**src/rtl/ad9516_spi_cfg_if.sv**
```systemverilog
// ad9516_spi_cfg_if
//   Pin bundle between one AD9516 configuration sequencer and the board side
//   (register table ROM, AD9516 control/SPI pins, status flags).
//   master : the sequencer (drives SPI pins, chip control, table index, flags)
//   slave  : the board side (drives start, table contents, lock detect)
interface ad9516_spi_cfg_if #(
  parameter int IDX_W = 6
);
  logic             start_i;
  logic [IDX_W-1:0] tbl_idx_o;
  logic [9:0]       tbl_addr_i;
  logic [7:0]       tbl_data_i;
  logic             clock_reset_o;
  logic             cs_o;
  logic             sclk_o;
  logic             sdi_o;
  logic             pd_o;
  logic             refsel_o;
  logic             ld_i;
  logic             busy_o;
  logic             done_o;
  logic             locked_o;
  logic             timeout_o;

  modport master (
    input  start_i, tbl_addr_i, tbl_data_i, ld_i,
    output tbl_idx_o, clock_reset_o, cs_o, sclk_o, sdi_o, pd_o, refsel_o,
    output busy_o, done_o, locked_o, timeout_o
  );

  modport slave (
    output start_i, tbl_addr_i, tbl_data_i, ld_i,
    input  tbl_idx_o, clock_reset_o, cs_o, sclk_o, sdi_o, pd_o, refsel_o,
    input  busy_o, done_o, locked_o, timeout_o
  );
endinterface

```
**src/rtl/ad9516_spi_cfg.sv**
```systemverilog
// ad9516_spi_cfg
//   Configuration sequencer for one AD9516 clock generator. On start it pulses
//   the chip reset, writes TBL_LEN register table entries over write-only SPI,
//   issues the IO-update write (0x232 <= 0x01), then qualifies PLL lock detect
//   (16 consecutive synced high samples) against a timeout.
// Ports:
//   main_100mhz_clk_i : system clock (only clock)
//   fpga_rst_i        : asynchronous active-high reset
//   bus (master)      : start, table index/addr/data, chip RESET/PD/REFSEL,
//                       SPI cs/sclk/sdi, lock detect, busy/done/locked/timeout
// Every output is registered.
module ad9516_spi_cfg #(
  parameter int CLK_DIV      = 10,
  parameter int TBL_LEN      = 60,
  parameter int IDX_W        = 6,
  parameter int RST_CYCLES   = 1000,
  parameter int LOCK_TIMEOUT = 1000000,
  parameter bit REFSEL       = 1'b0
) (
  input logic               main_100mhz_clk_i,
  input logic               fpga_rst_i,
  ad9516_spi_cfg_if.master  bus
);

  typedef enum logic [3:0] {
    S_IDLE, S_RST_LOW, S_RST_WAIT, S_FETCH, S_FRAME,
    S_GAP, S_IOUPD, S_LOCK_WAIT, S_DONE, S_FAIL
  } state_t;

  // A frame is 50 half-periods of SCLK: one low lead-in half, 24 bits of
  // (high, low), and one trailing half with cs still low.
  localparam logic [5:0] LAST_HALF       = 6'd49;
  localparam logic [5:0] LAST_RISE_HALF  = 6'd46;  // half before the 24th rise
  localparam logic [5:0] LAST_FALL_HALF  = 6'd47;  // half before the 24th fall
  localparam logic [5:0] LAST_SHIFT_HALF = 6'd45;  // no new bit after 24th fall
  localparam int         LOCK_QUAL       = 16;
  localparam logic [IDX_W-1:0] LAST_IDX  = IDX_W'(TBL_LEN - 1);

  function automatic logic [23:0] build_frame(input logic [9:0] addr,
                                              input logic [7:0] data);
    // write command, 1-byte transfer, then 13-bit address field and data
    return {1'b0, 2'b00, 3'b000, addr, data};
  endfunction

  state_t           state;
  logic [31:0]      cnt;
  logic [15:0]      div_cnt;
  logic [5:0]       half;
  logic [22:0]      shreg;
  logic             is_io;
  logic             last_ent;
  logic [IDX_W-1:0] idx;
  logic             clock_reset;
  logic             cs;
  logic             sclk;
  logic             sdi;
  logic             busy;
  logic             done;
  logic             locked;
  logic             timeout;
  logic             ld_s1;
  logic             ld_s2;
  logic [4:0]       qual;

  logic             start_ok;
  logic             qual_hit;
  logic [23:0]      frame_w;

  assign start_ok = bus.start_i &&
                    (state == S_IDLE || state == S_DONE || state == S_FAIL);
  assign qual_hit = ld_s2 && (qual == 5'(LOCK_QUAL - 1));
  assign frame_w  = (state == S_IOUPD) ? build_frame(10'h232, 8'h01)
                                       : build_frame(bus.tbl_addr_i, bus.tbl_data_i);

  always_ff @(posedge main_100mhz_clk_i or posedge fpga_rst_i) begin
    if (fpga_rst_i) begin
      state       <= S_IDLE;
      cnt         <= '0;
      div_cnt     <= '0;
      half        <= '0;
      shreg       <= '0;
      is_io       <= 1'b0;
      last_ent    <= 1'b0;
      idx         <= '0;
      clock_reset <= 1'b0;
      cs          <= 1'b1;
      sclk        <= 1'b0;
      sdi         <= 1'b0;
      busy        <= 1'b0;
      done        <= 1'b0;
      locked      <= 1'b0;
      timeout     <= 1'b0;
      ld_s1       <= 1'b0;
      ld_s2       <= 1'b0;
      qual        <= '0;
    end else begin
      ld_s1 <= bus.ld_i;
      ld_s2 <= ld_s1;

      if (start_ok) begin
        state       <= S_RST_LOW;
        cnt         <= '0;
        idx         <= '0;
        clock_reset <= 1'b0;
        busy        <= 1'b1;
        done        <= 1'b0;
        locked      <= 1'b0;
        timeout     <= 1'b0;
      end else begin
        case (state)
          S_RST_LOW: begin
            if (cnt == 32'(RST_CYCLES - 1)) begin
              cnt         <= '0;
              clock_reset <= 1'b1;
              idx         <= '0;
              state       <= S_RST_WAIT;
            end else begin
              cnt <= cnt + 32'd1;
            end
          end

          S_RST_WAIT: begin
            if (cnt == 32'(RST_CYCLES - 1)) begin
              cnt   <= '0;
              state <= S_FETCH;
            end else begin
              cnt <= cnt + 32'd1;
            end
          end

          S_FETCH, S_IOUPD: begin
            cs      <= 1'b0;
            sdi     <= frame_w[23];
            shreg   <= frame_w[22:0];
            div_cnt <= '0;
            half    <= '0;
            is_io   <= (state == S_IOUPD);
            state   <= S_FRAME;
          end

          S_FRAME: begin
            if (div_cnt == 16'(CLK_DIV - 1)) begin
              div_cnt <= '0;
              half    <= half + 6'd1;
              if (half == LAST_HALF) begin
                cs   <= 1'b1;
                sdi  <= 1'b0;
                sclk <= 1'b0;
                cnt  <= '0;
                qual <= '0;
                if (is_io) begin
                  state <= S_LOCK_WAIT;
                end else begin
                  // Advance the index at the start of the gap so the table's
                  // one-clock read latency is hidden before the next FETCH.
                  last_ent <= (idx == LAST_IDX);
                  if (idx != LAST_IDX) idx <= idx + 1'b1;
                  state <= S_GAP;
                end
              end else if (!half[0] && half <= LAST_RISE_HALF) begin
                sclk <= 1'b1;
              end else if (half[0] && half <= LAST_FALL_HALF) begin
                sclk <= 1'b0;
                if (half <= LAST_SHIFT_HALF) begin
                  sdi   <= shreg[22];
                  shreg <= {shreg[21:0], 1'b0};
                end
              end
            end else begin
              div_cnt <= div_cnt + 16'd1;
            end
          end

          S_GAP: begin
            if (cnt == 32'(2 * CLK_DIV - 1)) begin
              cnt   <= '0;
              state <= last_ent ? S_IOUPD : S_FETCH;
            end else begin
              cnt <= cnt + 32'd1;
            end
          end

          S_LOCK_WAIT: begin
            if (ld_s2) qual <= qual + 5'd1;
            else       qual <= '0;
            if (qual_hit) begin
              locked <= 1'b1;
              done   <= 1'b1;
              busy   <= 1'b0;
              state  <= S_DONE;
            end else if (cnt == 32'(LOCK_TIMEOUT - 1)) begin
              timeout <= 1'b1;
              done    <= 1'b1;
              busy    <= 1'b0;
              state   <= S_FAIL;
            end else begin
              cnt <= cnt + 32'd1;
            end
          end

          // Once locked, the flag simply follows the synced detect.
          S_DONE: locked <= ld_s2;

          default: ;
        endcase
      end
    end
  end

  assign bus.tbl_idx_o     = idx;
  assign bus.clock_reset_o = clock_reset;
  assign bus.cs_o          = cs;
  assign bus.sclk_o        = sclk;
  assign bus.sdi_o         = sdi;
  assign bus.pd_o          = 1'b1;
  assign bus.refsel_o      = REFSEL;
  assign bus.busy_o        = busy;
  assign bus.done_o        = done;
  assign bus.locked_o      = locked;
  assign bus.timeout_o     = timeout;

endmodule
```
**src/flat_wrapper.sv**
```systemverilog
// flat-port wrapper written by rule: the top's interface ports become plain ports
module ad9516_spi_cfg_flat 
#(
  parameter int CLK_DIV      = 10,
  parameter int TBL_LEN      = 60,
  parameter int IDX_W        = 6,
  parameter int RST_CYCLES   = 1000,
  parameter int LOCK_TIMEOUT = 1000000,
  parameter bit REFSEL       = 1'b0
)
  (main_100mhz_clk_i, fpga_rst_i, bus_start_i, bus_tbl_addr_i, bus_tbl_data_i, bus_ld_i, bus_tbl_idx_o, bus_clock_reset_o, bus_cs_o, bus_sclk_o, bus_sdi_o, bus_pd_o, bus_refsel_o, bus_busy_o, bus_done_o, bus_locked_o, bus_timeout_o);
  ad9516_spi_cfg_if #(.IDX_W(IDX_W)) bus_i ();
  input logic main_100mhz_clk_i;
  input logic fpga_rst_i;
  input wire logic [$bits(bus_i.start_i)-1:0] bus_start_i;
  input wire logic [$bits(bus_i.tbl_addr_i)-1:0] bus_tbl_addr_i;
  input wire logic [$bits(bus_i.tbl_data_i)-1:0] bus_tbl_data_i;
  input wire logic [$bits(bus_i.ld_i)-1:0] bus_ld_i;
  output wire logic [$bits(bus_i.tbl_idx_o)-1:0] bus_tbl_idx_o;
  output wire logic [$bits(bus_i.clock_reset_o)-1:0] bus_clock_reset_o;
  output wire logic [$bits(bus_i.cs_o)-1:0] bus_cs_o;
  output wire logic [$bits(bus_i.sclk_o)-1:0] bus_sclk_o;
  output wire logic [$bits(bus_i.sdi_o)-1:0] bus_sdi_o;
  output wire logic [$bits(bus_i.pd_o)-1:0] bus_pd_o;
  output wire logic [$bits(bus_i.refsel_o)-1:0] bus_refsel_o;
  output wire logic [$bits(bus_i.busy_o)-1:0] bus_busy_o;
  output wire logic [$bits(bus_i.done_o)-1:0] bus_done_o;
  output wire logic [$bits(bus_i.locked_o)-1:0] bus_locked_o;
  output wire logic [$bits(bus_i.timeout_o)-1:0] bus_timeout_o;
  assign bus_i.start_i = bus_start_i;
  assign bus_i.tbl_addr_i = bus_tbl_addr_i;
  assign bus_i.tbl_data_i = bus_tbl_data_i;
  assign bus_i.ld_i = bus_ld_i;
  assign bus_tbl_idx_o = bus_i.tbl_idx_o;
  assign bus_clock_reset_o = bus_i.clock_reset_o;
  assign bus_cs_o = bus_i.cs_o;
  assign bus_sclk_o = bus_i.sclk_o;
  assign bus_sdi_o = bus_i.sdi_o;
  assign bus_pd_o = bus_i.pd_o;
  assign bus_refsel_o = bus_i.refsel_o;
  assign bus_busy_o = bus_i.busy_o;
  assign bus_done_o = bus_i.done_o;
  assign bus_locked_o = bus_i.locked_o;
  assign bus_timeout_o = bus_i.timeout_o;
  ad9516_spi_cfg #(.CLK_DIV(CLK_DIV), .TBL_LEN(TBL_LEN), .IDX_W(IDX_W), .RST_CYCLES(RST_CYCLES), .LOCK_TIMEOUT(LOCK_TIMEOUT), .REFSEL(REFSEL)) u_core (.main_100mhz_clk_i(main_100mhz_clk_i), .fpga_rst_i(fpga_rst_i), .bus(bus_i));
endmodule
```
**config.mk**
```make
export PLATFORM = ihp-sg13g2
export DESIGN_NAME = ad9516_spi_cfg_flat
export DESIGN_NICKNAME = d
export VERILOG_FILES = /design/src/rtl/ad9516_spi_cfg_if.sv /design/src/rtl/ad9516_spi_cfg.sv /design/src/flat_wrapper.sv
export SDC_FILE = /design/constraint.sdc
export NUM_CORES = 1
export LEC_CHECK = 0
export BUFFER_PORTS_ARGS = -buffer_cell sg13g2_buf_2
export CAP_MARGIN = 20
export CORE_MARGIN = 24
export CORE_UTILIZATION = 55
export CTS_BUF_LIST = sg13g2_buf_16
export DETAILED_ROUTE_END_ITERATION = 7
export PLACE_DENSITY = 0.73
export SYNTH_ARGS = -nofsm -noshare
export SYNTH_HDL_FRONTEND = slang
export SYNTH_SLANG_ARGS = --single-unit
export TNS_END_PERCENT = 50
```
**constraint.sdc**
```tcl
create_clock -name main_100mhz_clk_i -period 2.8 [get_ports main_100mhz_clk_i]
set_input_delay 0.14 -clock main_100mhz_clk_i [delete_from_list [all_inputs] [get_ports main_100mhz_clk_i]]
set_output_delay 0.14 -clock main_100mhz_clk_i [all_outputs]
set_load 0.05 [all_outputs]
```
## Word level (Yosys, flattened, before mapping)

Index checks and enable logic that the tools add are counted.

| storage, ports and cells | value |
|---|---|
| register bits | 104 |
| bits of input ports | 22 |

| cells by class | value |
|---|---|
| add/sub/neg operators | 5 |
| order comparisons | 3 |
| eq/ne operators | 38 |
| mux-type cells | 70 |
| bitwise operators | 2 |
| reduce and logical (&&, ||, !) cells | 38 |

Operators by type and width:

| kind | count |
|---|---|
| 32-bit 2-to-1 mux | 7 |
| 32-bit case mux with 4 select lines | 1 |
| 23-bit 2-to-1 mux | 5 |
| 23-bit case mux with 2 select lines | 1 |
| 6-bit 2-to-1 mux | 7 |
| 32-bit by 1-bit adder with 32-bit output, second input constant | 1 |
| 32-bit by 10-bit equality test with 1-bit output, second input constant | 1 |
| 32-bit by 20-bit equality test with 1-bit output, second input constant | 1 |
| 32-bit by 5-bit equality test with 1-bit output, second input constant | 1 |
| 4-bit 2-to-1 mux | 8 |
| 16-bit case mux with 2 select lines | 1 |
| 3-bit by 1-bit != test with 1-bit output, second input constant | 9 |
| 1-bit 2-to-1 mux | 26 |
| 4-bit case mux with 6 select lines | 1 |
| 6-bit case mux with 2 select lines | 2 |
| 6-bit less-or-equal comparator, second input constant | 3 |
| 18-bit 2-to-1 mux | 1 |
| 16-bit by 1-bit adder with 16-bit output, second input constant | 1 |
| 16-bit by 4-bit equality test with 1-bit output, second input constant | 1 |
| 4-bit by 3-bit equality test with 1-bit output, second input constant | 4 |
| 16-bit 2-to-1 mux | 1 |
| 5-bit 2-to-1 mux | 3 |
| 7-bit AND reduction | 2 |
| 6-bit by 1-bit adder with 6-bit output, second input constant | 2 |
| other kinds (31) | 66 |

## Depth between registers and ports, before layout

Gate-level depths: netlist (run 1).

| depth | value |
|---|---|
| word-level depth | 7 |
| gate-level depth with buffers | 11 |
| gate-level depth less buffers | 6 |

## Least setup slack after synthesis (run 1)

No wires, ideal clock.

| path | value |
|---|---|
| path type | register to register |
| from | register u_core.half[5] |
| to | register u_core.cnt[3] |
| arrival time | 1.271 ns |
| required time | 2.683 ns |
| slack | 1.412 ns |
| stages on the path, launching flop included | 9 |
| period minus slack after synthesis | 1.388 ns |
| cells stage by stage | dfrbpq_1 nand2_1 nor4_2 nand4_1 a221oi_1 buf_4 and3_1 buf_8 a21o_1 |

| on the way | value |
|---|---|
| cells in the longest elaborated chain, start to end | 3 |

RTL lines:

| what | RTL line | RTL |
|---|---|---|
| start, declared | ad9516_spi_cfg.sv:48 | `logic [5:0] half;` |
| start signal, assigned | ad9516_spi_cfg.sv:144 | `half <= half + 6'd1;` |
| 6-bit equality test | ad9516_spi_cfg.sv:145 | `if (half == LAST_HALF) begin` |
| 3-bit by 1-bit != test with 1-bit output (no line) | - |  |
| 5-bit AND reduction (no line) | - |  |
| end signal, assigned | ad9516_spi_cfg.sv:127 | `cnt <= cnt + 32'd1;` |
| end signal, assigned | ad9516_spi_cfg.sv:179 | `cnt <= cnt + 32'd1;` |
| end signal, assigned | ad9516_spi_cfg.sv:197 | `cnt <= cnt + 32'd1;` |
| end, declared | ad9516_spi_cfg.sv:46 | `logic [31:0] cnt;` |

Every way passes these cells.
A chain may end at the register's enable or synchronous reset.

## Final worst setup path (run 1)

| path | value |
|---|---|
| from | register u_core.half[0] |
| to | register u_core.cnt[18] |

The elaborated chain is that of the path after synthesis.

==> results.json, run 1 <==
{
  "initial_utilization_pct": 57.15,
  "peakVddDrop_v": 0.006383,
  "finalPower_mw": 5.586,
  "chipWidth_microns": 189.3,
  "tapCellCount": 0,
  "grt_max_degree": 17,
  "cts-root-buf": "buf_16",
  "fin_crit_sh_pct": 75.90,
  "wl_metal2_microns": 10570,
  "antennaDiodeCount": 0,
  "seq_area_frac_synth_pct": 46.42,
  "first_pass_iters": 4,
  "hold_class": "in -> reg",
  "drive_gt1_share_pct": 7.662,
  "violations": "fanout limit",
  "slew_headroom_pct": 82.20,
  "slew_viol_final": 0,
  "io_buffers": 35,
  "final_util_pct": 61.82,
  "synth.area.top_cells": "dfrbpq_1, nand2_1, o21ai_1",
  "metal4WireLength_microns": 894,
  "clock_tree.buffer_depth": 2,
  "startpoint_type": "flop",
  "synth-seq-cells": 104,
  "grt_pass1_vias": 5103,
  "dieArea_sq_um": 35820,
  "yosysTopAreaCell": "dfrbpq_1",
  "powerDensity_nw_per_um2": 470.6,
  "grt_overflow": 0,
  "clock_sinks": 104,
  "row_count": 36,
  "synth_compound_area_share_pct": 15.37,
  "clkLatencyLatePin_ns": 0.21,
  "drc": 0,
  "synthCells": 720,
  "end_kind": "flop",
  "stdcell_count": 770,
  "cp.required_ns": 2.90,
  "synth_area_sq_um": 10980,
  "grt_usage_pct": 7.447,
  "cts_buffers": 17,
  "timing.final.crit_period_ns": 2.125,
  "cts_tree": "done",
  "drt_iter0_drc": 442,
  "outcome": "finished with violations",
  "syn_nets": 742,
  "final_nets": 786,
  "tns_ns": 0,
  "synthMuxAreaShare_pct": 0.4960,
  "setup_violations": 0,
  "yosys.area.top_type_share_pct": 46.42,
  "fillers": 998,
  "grt_pass1_wl_microns": 32150,
  "hpwl_microns": 14700,
  "antenna_found_initial": 0,
  "avgSynthCellArea_sq_um": 15.24,
  "arrival_ns": 2.23,
  "rsz0062_at_grt": "false",
  "synth_xor_area_share_pct": 2.513,
  "maxCapViolations": 0,
  "placed_cells": 744,
  "yosys_warnings": 1,
  "design_area_sq_um": 11870,
  "drt.antenna.violating_nets": 0,
  "path_class": "reg -> reg",
  "syn_to_final_growth_pct": 8.166,
  "cts.htree.levels": 4,
  "synth_simple_gate_area_share_pct": 26.98,
  "synth_comb_area_leader": "simple AND/OR/NAND/NOR gates",
  "cts_resized": 0,
  "hold_viol_final": 0,
  "wl_per_cell_microns": 25.79,
  "yosys_most_used_dff": "dfrbpq_1",
  "worst_pin_slew_ns": 0.4464,
  "viasPerCell": 6.919,
  "fanout_violations": 1,
  "cp_max_fo": 8,
  "synth_cell_types": 35,
  "dpl_cell_area_sq_um": 11040,
  "leakagePower_nw": 522.6,
  "path_clk_slew_ns": 0.03,
  "place.gp.congestion": 0.5025,
  "routed-via-count": 5328,
  "fp.dieH_microns": 189.3,
  "wl_microns": 19860,
  "ys_top_cells_by_count": "dfrbpq_1, nand2_1, o21ai_1, inv_1, nor2_1",
  "io_pins": 38,
  "core_sq_um": 19200,
  "fmax_mhz": 470.6,
  "yosysMostFrequentCell": "dfrbpq_1",
  "wl_metal3_microns": 8391,
  "skew_ns": 0.005240
}
through the flow:
stage / hold slack [ns] / setup slack, ns
6_report: 0.1387 / 0.6749
5_1_grt: 0.1224 / 0.4723
4_1_cts: 0.1239 / 0.6775
3_5_place_dp: 0.1926 / 0.6763
3_3_place_gp: 0.1852 / 0.7224
2_1_floorplan: 0.1722 / 0.6637
worst max-delay path, cell delays in order, from the launching register on:
cell and delay (ns):
dfrbpq_1 0.28, nand2b_2 0.13, nor4_2 0.20, nand4_1 0.35, a221oi_1 0.26, buf_1 0.22
buf_1 0.21, buf_1 0.18, a21oi_1 0.09, or2_1 0.11
layout make-up:
type / count / area (sq um) / area share, %
Sequential cell: 104 / 5095 / 42.92
Multi-Input combinational cell: 503 / 4979 / 41.94
Clock buffer: 17 / 771.1 / 6.496
Timing Repair Buffer: 86 / 696.7 / 5.869
Inverter: 50 / 272.2 / 2.293
Clock inverter: 8 / 43.55 / 0.3668
Tie cell: 2 / 14.52 / 0.1223
power by group:
group | switching (mW) | internal (mW)
combinational | 1.11 | 0.564
clock | 0.450 | 0.885
sequential | 0.150 | 2.42
total | 1.71 | 3.87
layout by cell type (no fill, tap or decap), types with 2 or more instances in the layout:
cell type  count
dfrbpq_1     104
nand2_1       80
o21ai_1       63
inv_1         58
buf_1         50
nor2_1        40
a21o_1        39
buf_2         35
nand3_1       31
a21oi_1       30
nor3_1        28
nor4_1        25
a22oi_1       24
nand2b_1      23
nand4_1       18
buf_16        17
and2_1        14
or2_1         12
xnor2_1       11
and4_1         9
nand3b_1       8
and3_1         8
nor2b_1        8
xor2_1         8
or4_1          6
a221oi_1       6
nor4_2         3
mux2_1         3
nor3_2         2
or3_1          2
cell families (layout without fill, tap and decap cells):
kind of cell / count (synthesis) / count (layout)
other: 2 / 2
xor gates and xnor gates: 19 / 19
muxes: 3 / 3
buffers and inverters: 111 / 161
AOI/OAI and AO/OA: 162 / 162
and+or+nand+nor: 319 / 319
DFF: 104 / 104
timing repair:
item,CTS,global route
hold buffers,1,0
setup buffers,0,0
hold endpoints to repair,1,0
flip-flops by register name (all words and copies together), names as in the netlist, 4 cells and up:
name,count
u_core.shreg,23
u_core.bus.tbl_idx_o,6
u_core.cnt,32
u_core.half,6
u_core.qual,5
u_core.state,4
u_core.div_cnt,16
final timing paths:
kind / startpoint / to / slack (ns) / depth (start not counted)
worst max-delay path: u_core.half[0]$_DFFE_PP0P_ / u_core.cnt[18]$_DFFE_PP0P_ / 0.67 / 9
worst min-delay path: bus_tbl_data_i[6] / u_core.shreg[6]$_DFFE_PP0P_ / 0.14 / 3
worst max register to register: u_core.half[0]$_DFFE_PP0P_ / u_core.cnt[18]$_DFFE_PP0P_ / 0.67 / 9
worst min register to register: u_core.ld_s1$_DFF_PP0_ / u_core.ld_s2$_DFF_PP0_ / 0.20 / 0
max in group asynchronous: fpga_rst_i / u_core.shreg[18]$_DFFE_PP0P_ / 1.71 / 5
min in group asynchronous: fpga_rst_i / u_core.cnt[18]$_DFFE_PP0P_ / 0.32 / 2
metal layers:
layer	track usage [%]	part of all wire, %
Metal5	0	0
Metal4	0.06166	4.5
Metal2	19.73	53
Metal3	10.98	42
Note: power is estimated with default switching activity, not from simulation.
==> run 2, diff against run 1 <==
--- a/config.mk
+++ b/config.mk
@@ -11,7 +11,7 @@
 export CORE_UTILIZATION = 55
 export CTS_BUF_LIST = sg13g2_buf_16
 export DETAILED_ROUTE_END_ITERATION = 7
-export PLACE_DENSITY = 0.73
+export PLACE_DENSITY = 0.76
 export SYNTH_ARGS = -nofsm -noshare
 export SYNTH_HDL_FRONTEND = slang
 export SYNTH_SLANG_ARGS = --single-unit
==> constraint.sdc (replaced) <==
create_clock -name main_100mhz_clk_i -period 1.7 [get_ports main_100mhz_clk_i]
set_input_delay 0.085 -clock main_100mhz_clk_i [delete_from_list [all_inputs] [get_ports main_100mhz_clk_i]]
set_output_delay 0.085 -clock main_100mhz_clk_i [all_outputs]
set_load 0.05 [all_outputs]
==> results.json, run 2 (synthesized netlist as in run 1, its figures left out) <==
{
  "outcome": "finished with violations",
  "violations": "fanout limit",
  "setup_ws_ns": 0.09809,
  "crit_slowest_cell": "a221oi_1",
  "syn_to_final_growth_pct": 12.15,
  "path_buf_inv": 2,
  "place.gp.congestion": 0.5142,
  "initial_utilization_pct": 57.15,
  "ff2ff_path_depth": 8,
  "clock_tree.buffer_depth": 2,
  "first_pass_iters": 4,
  "io_buffers": 35,
  "wl_per_cell_microns": 26.09,
  "peakVddDrop_v": 0.01086,
  "routed-via-count": 5521,
  "hpwl_microns": 15930,
  "startpoint_type": "flop",
  "drc": 0,
  "cts.htree.levels": 4,
  "fmax_mhz": 624.3,
  "grt_max_degree": 17,
  "final_common_cell": "dfrbpq_1",
  "largest_register_ff_count": 32,
  "hold_path_depth": 3,
  "viasPerCell": 6.774,
  "placed_cells": 776,
  "leakagePower_nw": 508.4,
  "stdcell_count": 815,
  "path_class": "reg -> reg",
  "timing.final.crit_period_ns": 1.602,
  "final_nets": 831,
  "cp.depth": 8,
  "cp.required_ns": 1.79,
  "grt_overflow": 0,
  "cp_max_fo": 7,
  "slew_headroom_pct": 84.75,
  "grt_usage_pct": 7.869,
  "cts-root-buf": "buf_16",
  "drt.antenna.violating_nets": 0,
  "hold_viol_final": 0,
  "tns_ns": 0,
  "hold_class": "in -> reg",
  "arrival_ns": 1.70,
  "setup_violations": 0,
  "place_ws_ns": -0.003782,
  "antenna_found_initial": 0,
  "wl_microns": 21260,
  "row_count": 36,
  "antennaDiodeCount": 0,
  "multiInputGateArea_sq_um": 5011,
  "skew_ns": 0.006364,
  "layout_common_cells": "dfrbpq_1, nand2_1, buf_1",
  "end_kind": "flop",
  "fanout_violations": 1,
  "clock_sinks": 104,
  "cts_tree": "done",
  "dieArea_sq_um": 35820,
  "path_clk_slew_ns": 0.03,
  "rsz0062_at_grt": "true",
  "cts_buffers": 17,
  "cp_slowest_stage_delay_ns": 0.27,
  "clkLatencyLatePin_ns": 0.21,
  "drt_iter0_drc": 426,
  "finalPower_mw": 9.493,
  "chipWidth_microns": 189.3,
  "fp.dieH_microns": 189.3,
  "powerDensity_nw_per_um2": 771.2,
  "io_pins": 38,
  "drive_gt1_share_pct": 10.80,
  "seq_area_sq_um": 5097,
  "largestRegisters": "u_core.cnt x32, u_core.shreg x23, u_core.div_cnt x16",
  "fin_crit_sh_pct": 94.23,
  "critPathTopFamily": "simple AND/OR/NAND/NOR gates",
  "fillers": 942,
  "regMostFlops": "u_core.cnt",
  "slew_viol_final": 0,
  "worst_pin_slew_ns": 0.3823,
  "grt_pass1_wl_microns": 34070,
  "grt_pass1_vias": 5402,
  "maxCapViolations": 0,
  "path_cells": "nand2b_2, nor4_2, nand4_1, a221oi_1, buf_2, buf_4, nor2_1, or3_1",
  "core_sq_um": 19200,
  "tapCellCount": 0
}
[run 2: layer usage]
layer / global-route usage (%) / wire length [microns] / up-vias
Metal5: 0 / 20 / -
Metal4: 0.1973 / 934 / 3
Metal3: 12.24 / 9412 / 180
Metal2: 19.89 / 10900 / 2586
Metal1: - / - / 2752
[run 2: per-stage QoR]
| stage | util (%) | cell area, sq um | hold WS [ns] |
|---|---|---|---|
| floorplan | - | 10980 | 0.1172 |
| global placement | 58.85 | 11300 | 0.1775 |
| detailed placement | 58.85 | 11300 | 0.1830 |
| CTS | 63.18 | 12130 | 0.05514 |
| global route | 64.10 | 12310 | 0.05729 |
| finish | 64.10 | 12310 | 0.07953 |
[run 2: what timing repair did]
| item | in CTS | in global routing |
|---|---|---|
| endpoints found under the hold margin | 1 | 0 |
| setup endpoints to repair | 3 | 54 |
| pin swaps | 1 | 9 |
| resized for setup | 0 | 19 |
| setup buffers | 0 | 13 |
| hold buffers | 1 | 0 |
[run 2: final timing paths]
kind	endpoint	slack [ns]	start
setup / recovery	u_core.cnt[29]$_DFFE_PP0P_	0.1	u_core.half[1]$_DFFE_PP0P_
hold / removal	u_core.shreg[3]$_DFFE_PP0P_	0.08	bus_tbl_data_i[3]
setup reg to reg	u_core.cnt[29]$_DFFE_PP0P_	0.1	u_core.half[1]$_DFFE_PP0P_
hold reg to reg	u_core.ld_s2$_DFF_PP0_	0.20	u_core.ld_s1$_DFF_PP0_
max in group asynchronous	u_core.cnt[31]$_DFFE_PP0P_	0.97	fpga_rst_i
min in group asynchronous	u_core.div_cnt[0]$_DFFE_PP0P_	0.28	fpga_rst_i
[run 2: final cells by class]
class	instances	share of cell area [%]
Multi-Input combinational cell	503	40.71
Clock inverter	8	0.3538
Tie cell	2	0.1179
Clock buffer	17	6.265
Timing Repair Buffer	131	8.918
Sequential cell	104	41.41
Inverter	50	2.226
[run 2: where the power goes]
part | switching, mW | internal (mW)
combinational | 1.94 | 1.13
sequential | 0.256 | 3.99
clock | 0.717 | 1.46
[run 2: tightest hold or removal path, delay by kind of cell]
family          cells  cell delay, ns
compound gates      2            0.12
buf+inv             1            0.06
==> run 3, diff against run 2 <==
--- a/config.mk
+++ b/config.mk
@@ -10,9 +10,11 @@
 export CORE_MARGIN = 24
 export CORE_UTILIZATION = 55
 export CTS_BUF_LIST = sg13g2_buf_16
+export CTS_CLUSTER_DIAMETER = 50
 export DETAILED_ROUTE_END_ITERATION = 7
+export MAX_ROUTING_LAYER = Metal4
 export PLACE_DENSITY = 0.76
 export SYNTH_ARGS = -nofsm -noshare
 export SYNTH_HDL_FRONTEND = slang
 export SYNTH_SLANG_ARGS = --single-unit
-export TNS_END_PERCENT = 50
+export TNS_END_PERCENT = 100
==> results.json, run 3 (synthesized netlist as in run 1, its figures left out) <==
{
  "dieArea_sq_um": 35820,
  "wl_metal2_microns": 10780,
  "p_sw_mw": 2.935,
  "grt_max_degree": 17,
  "leakagePower_nw": 506.9,
  "tns_ns": 0,
  "fp.dieH_microns": 189.3,
  "timing.rr.start": "u_core.half[1]$_DFFE_PP0P_",
  "slew_headroom_pct": 83.37,
  "syn_to_final_growth_pct": 12.73,
  "hold_path_depth": 3,
  "timing.final.crit_period_ns": 1.604,
  "clkLatencyLatePin_ns": 0.21,
  "stdcell_count": 817,
  "place.gp.congestion": 0.6360,
  "path_cells": "nand2b_2, nor4_2, nand4_1, a221oi_1, buf_2, buf_8, nor2_1, or3_1",
  "final_nets": 833,
  "dpl_cell_area_sq_um": 11300,
  "row_count": 36,
  "hpwl_microns": 15930,
  "cts_tree": "done",
  "drive_gt1_share_pct": 11.14,
  "power.share.clock_pct": 22.7,
  "io_buffers": 35,
  "whs_ns": 0.07717,
  "ff2ff_path_depth": 8,
  "grt_overflow": 0,
  "multiInputGateArea_sq_um": 5026,
  "sequentialPowerShare_pct": 44.2,
  "slew_viol_final": 0,
  "wl_microns": 21290,
  "maxCapViolations": 0,
  "wl_per_cell_microns": 26.06,
  "clock_tree.buffer_depth": 2,
  "fin_crit_sh_pct": 94.38,
  "cp_max_fo": 7,
  "path_clk_slew_ns": 0.03,
  "cp.required_ns": 1.80,
  "setup_ws_ns": 0.09556,
  "tapCellCount": 0,
  "worst_pin_slew_ns": 0.4171,
  "setup_violations": 0,
  "wl_metal3_microns": 9442,
  "cp_slowest_stage_delay_ns": 0.27,
  "seq_area_sq_um": 5097,
  "peakVddDrop_v": 0.01084,
  "antennaDiodeCount": 0,
  "fillers": 933,
  "first_pass_iters": 5,
  "hold_class": "in -> reg",
  "crit_start": "u_core.half[1]$_DFFE_PP0P_",
  "outcome": "finished with violations",
  "pwr-share-comb_pct": 33.1,
  "switching_share_pct": 30.53,
  "hold_viol_final": 0,
  "viasPerCell": 6.743,
  "critPathTopFamily": "simple AND/OR/NAND/NOR gates",
  "final_common_cell": "dfrbpq_1",
  "powerDensity_nw_per_um2": 777.0,
  "regMostFlops": "u_core.cnt",
  "startpoint_type": "flop",
  "design_area_sq_um": 12370,
  "clock_sinks": 104,
  "crit_slowest_cell": "a221oi_1",
  "cp.depth": 8,
  "initial_utilization_pct": 57.15,
  "place_ws_ns": -0.003782,
  "chipWidth_microns": 189.3,
  "cts-root-buf": "buf_16",
  "routed-via-count": 5509,
  "skew_ns": 0.006920,
  "cts_buffers": 17,
  "finalPower_mw": 9.614,
  "core_sq_um": 19200,
  "antenna_found_initial": 0,
  "grt_usage_pct": 10.90,
  "layout_common_cells": "dfrbpq_1, nand2_1, buf_1",
  "io_pins": 38,
  "intPower_mw": 6.678,
  "fanout_violations": 1,
  "final_util_pct": 64.43,
  "path_class": "reg -> reg",
  "drt_iter0_drc": 364,
  "path_buf_inv": 2,
  "metal4WireLength_microns": 1075,
  "largestRegisters": "u_core.cnt x32, u_core.shreg x23, u_core.div_cnt x16",
  "drt.antenna.violating_nets": 0,
  "arrival_ns": 1.70,
  "largest_register_ff_count": 32,
  "end_kind": "flop",
  "fmax_mhz": 623.3,
  "cts.htree.levels": 4,
  "grt_pass1_vias": 5434,
  "placed_cells": 776,
  "violations": "fanout limit",
  "hold_start": "bus_tbl_data_i[3]",
  "grt_pass1_wl_microns": 34140,
  "drc": 0
}
-- run 3: cell types whose count changed in the layout (fill, tap and decap cells not counted), sizes merged --
cell	before	now
buf	147	149
-- run 3: power by group through the flow --
stage | combinational [mW] | sequential (mW) | clock [mW]
3_5_place_dp | 2.87 | 4.27 | 0
4_1_cts | 2.91 | 4.25 | 2.20
6_report | 3.18 | 4.25 | 2.18
3_3_place_gp | 2.78 | 4.24 | 0
2_1_floorplan | 2.30 | 4.26 | 0
5_1_grt | 3.49 | 4.29 | 2.28
-- run 3: final cells by class --
class,count,area share [%]
sequential,104,41.19
clock buffer,17,6.233
tie,2,0.1173
clock inverter,8,0.3520
inverter,50,2.214
multi-input combinational,503,40.62
timing repair buffer,133,9.268
-- run 3: routing by layer --
layer	global-route usage (%)	vias up	part of all wire, %
Metal1	-	2755	-
Metal2	19.90	2558	51
Metal3	12.22	196	44
Metal4	0.1973	0	5.0
Metal5	-	-	0
-- run 3: what timing repair did --
| item | 4_1_cts | 5_1_grt |
|---|---|---|
| pin swaps | 1 | 9 |
| hold buffers | 1 | 0 |
| endpoints found under the setup margin | 3 | 54 |
| gates resized for setup | 0 | 26 |
| setup buffers | 0 | 15 |
| endpoints found under the hold margin | 1 | 0 |
-- run 3: worst paths after layout --
kind | to | slack (ns)
hold reg to reg | u_core.ld_s2$_DFF_PP0_ | 0.20
setup reg to reg | u_core.cnt[29]$_DFFE_PP0P_ | 0.1
max in group asynchronous | u_core.cnt[26]$_DFFE_PP0P_ | 0.98
hold / removal | u_core.shreg[3]$_DFFE_PP0P_ | 0.08
min in group asynchronous | u_core.div_cnt[10]$_DFFE_PP0P_ | 0.28
setup / recovery | u_core.cnt[29]$_DFFE_PP0P_ | 0.1
-- run 3: worst register-to-register path, delay by kind of cell, from the launching register on --
| family | cells | stage delay, ns |
|---|---|---|
| buffers and inverters | 2 | 0.29 |
| flip-flops | 1 | 0.19 |
| AND/OR/NAND/NOR | 5 | 0.74 |
| AO/OA/AOI/OAI | 1 | 0.27 |
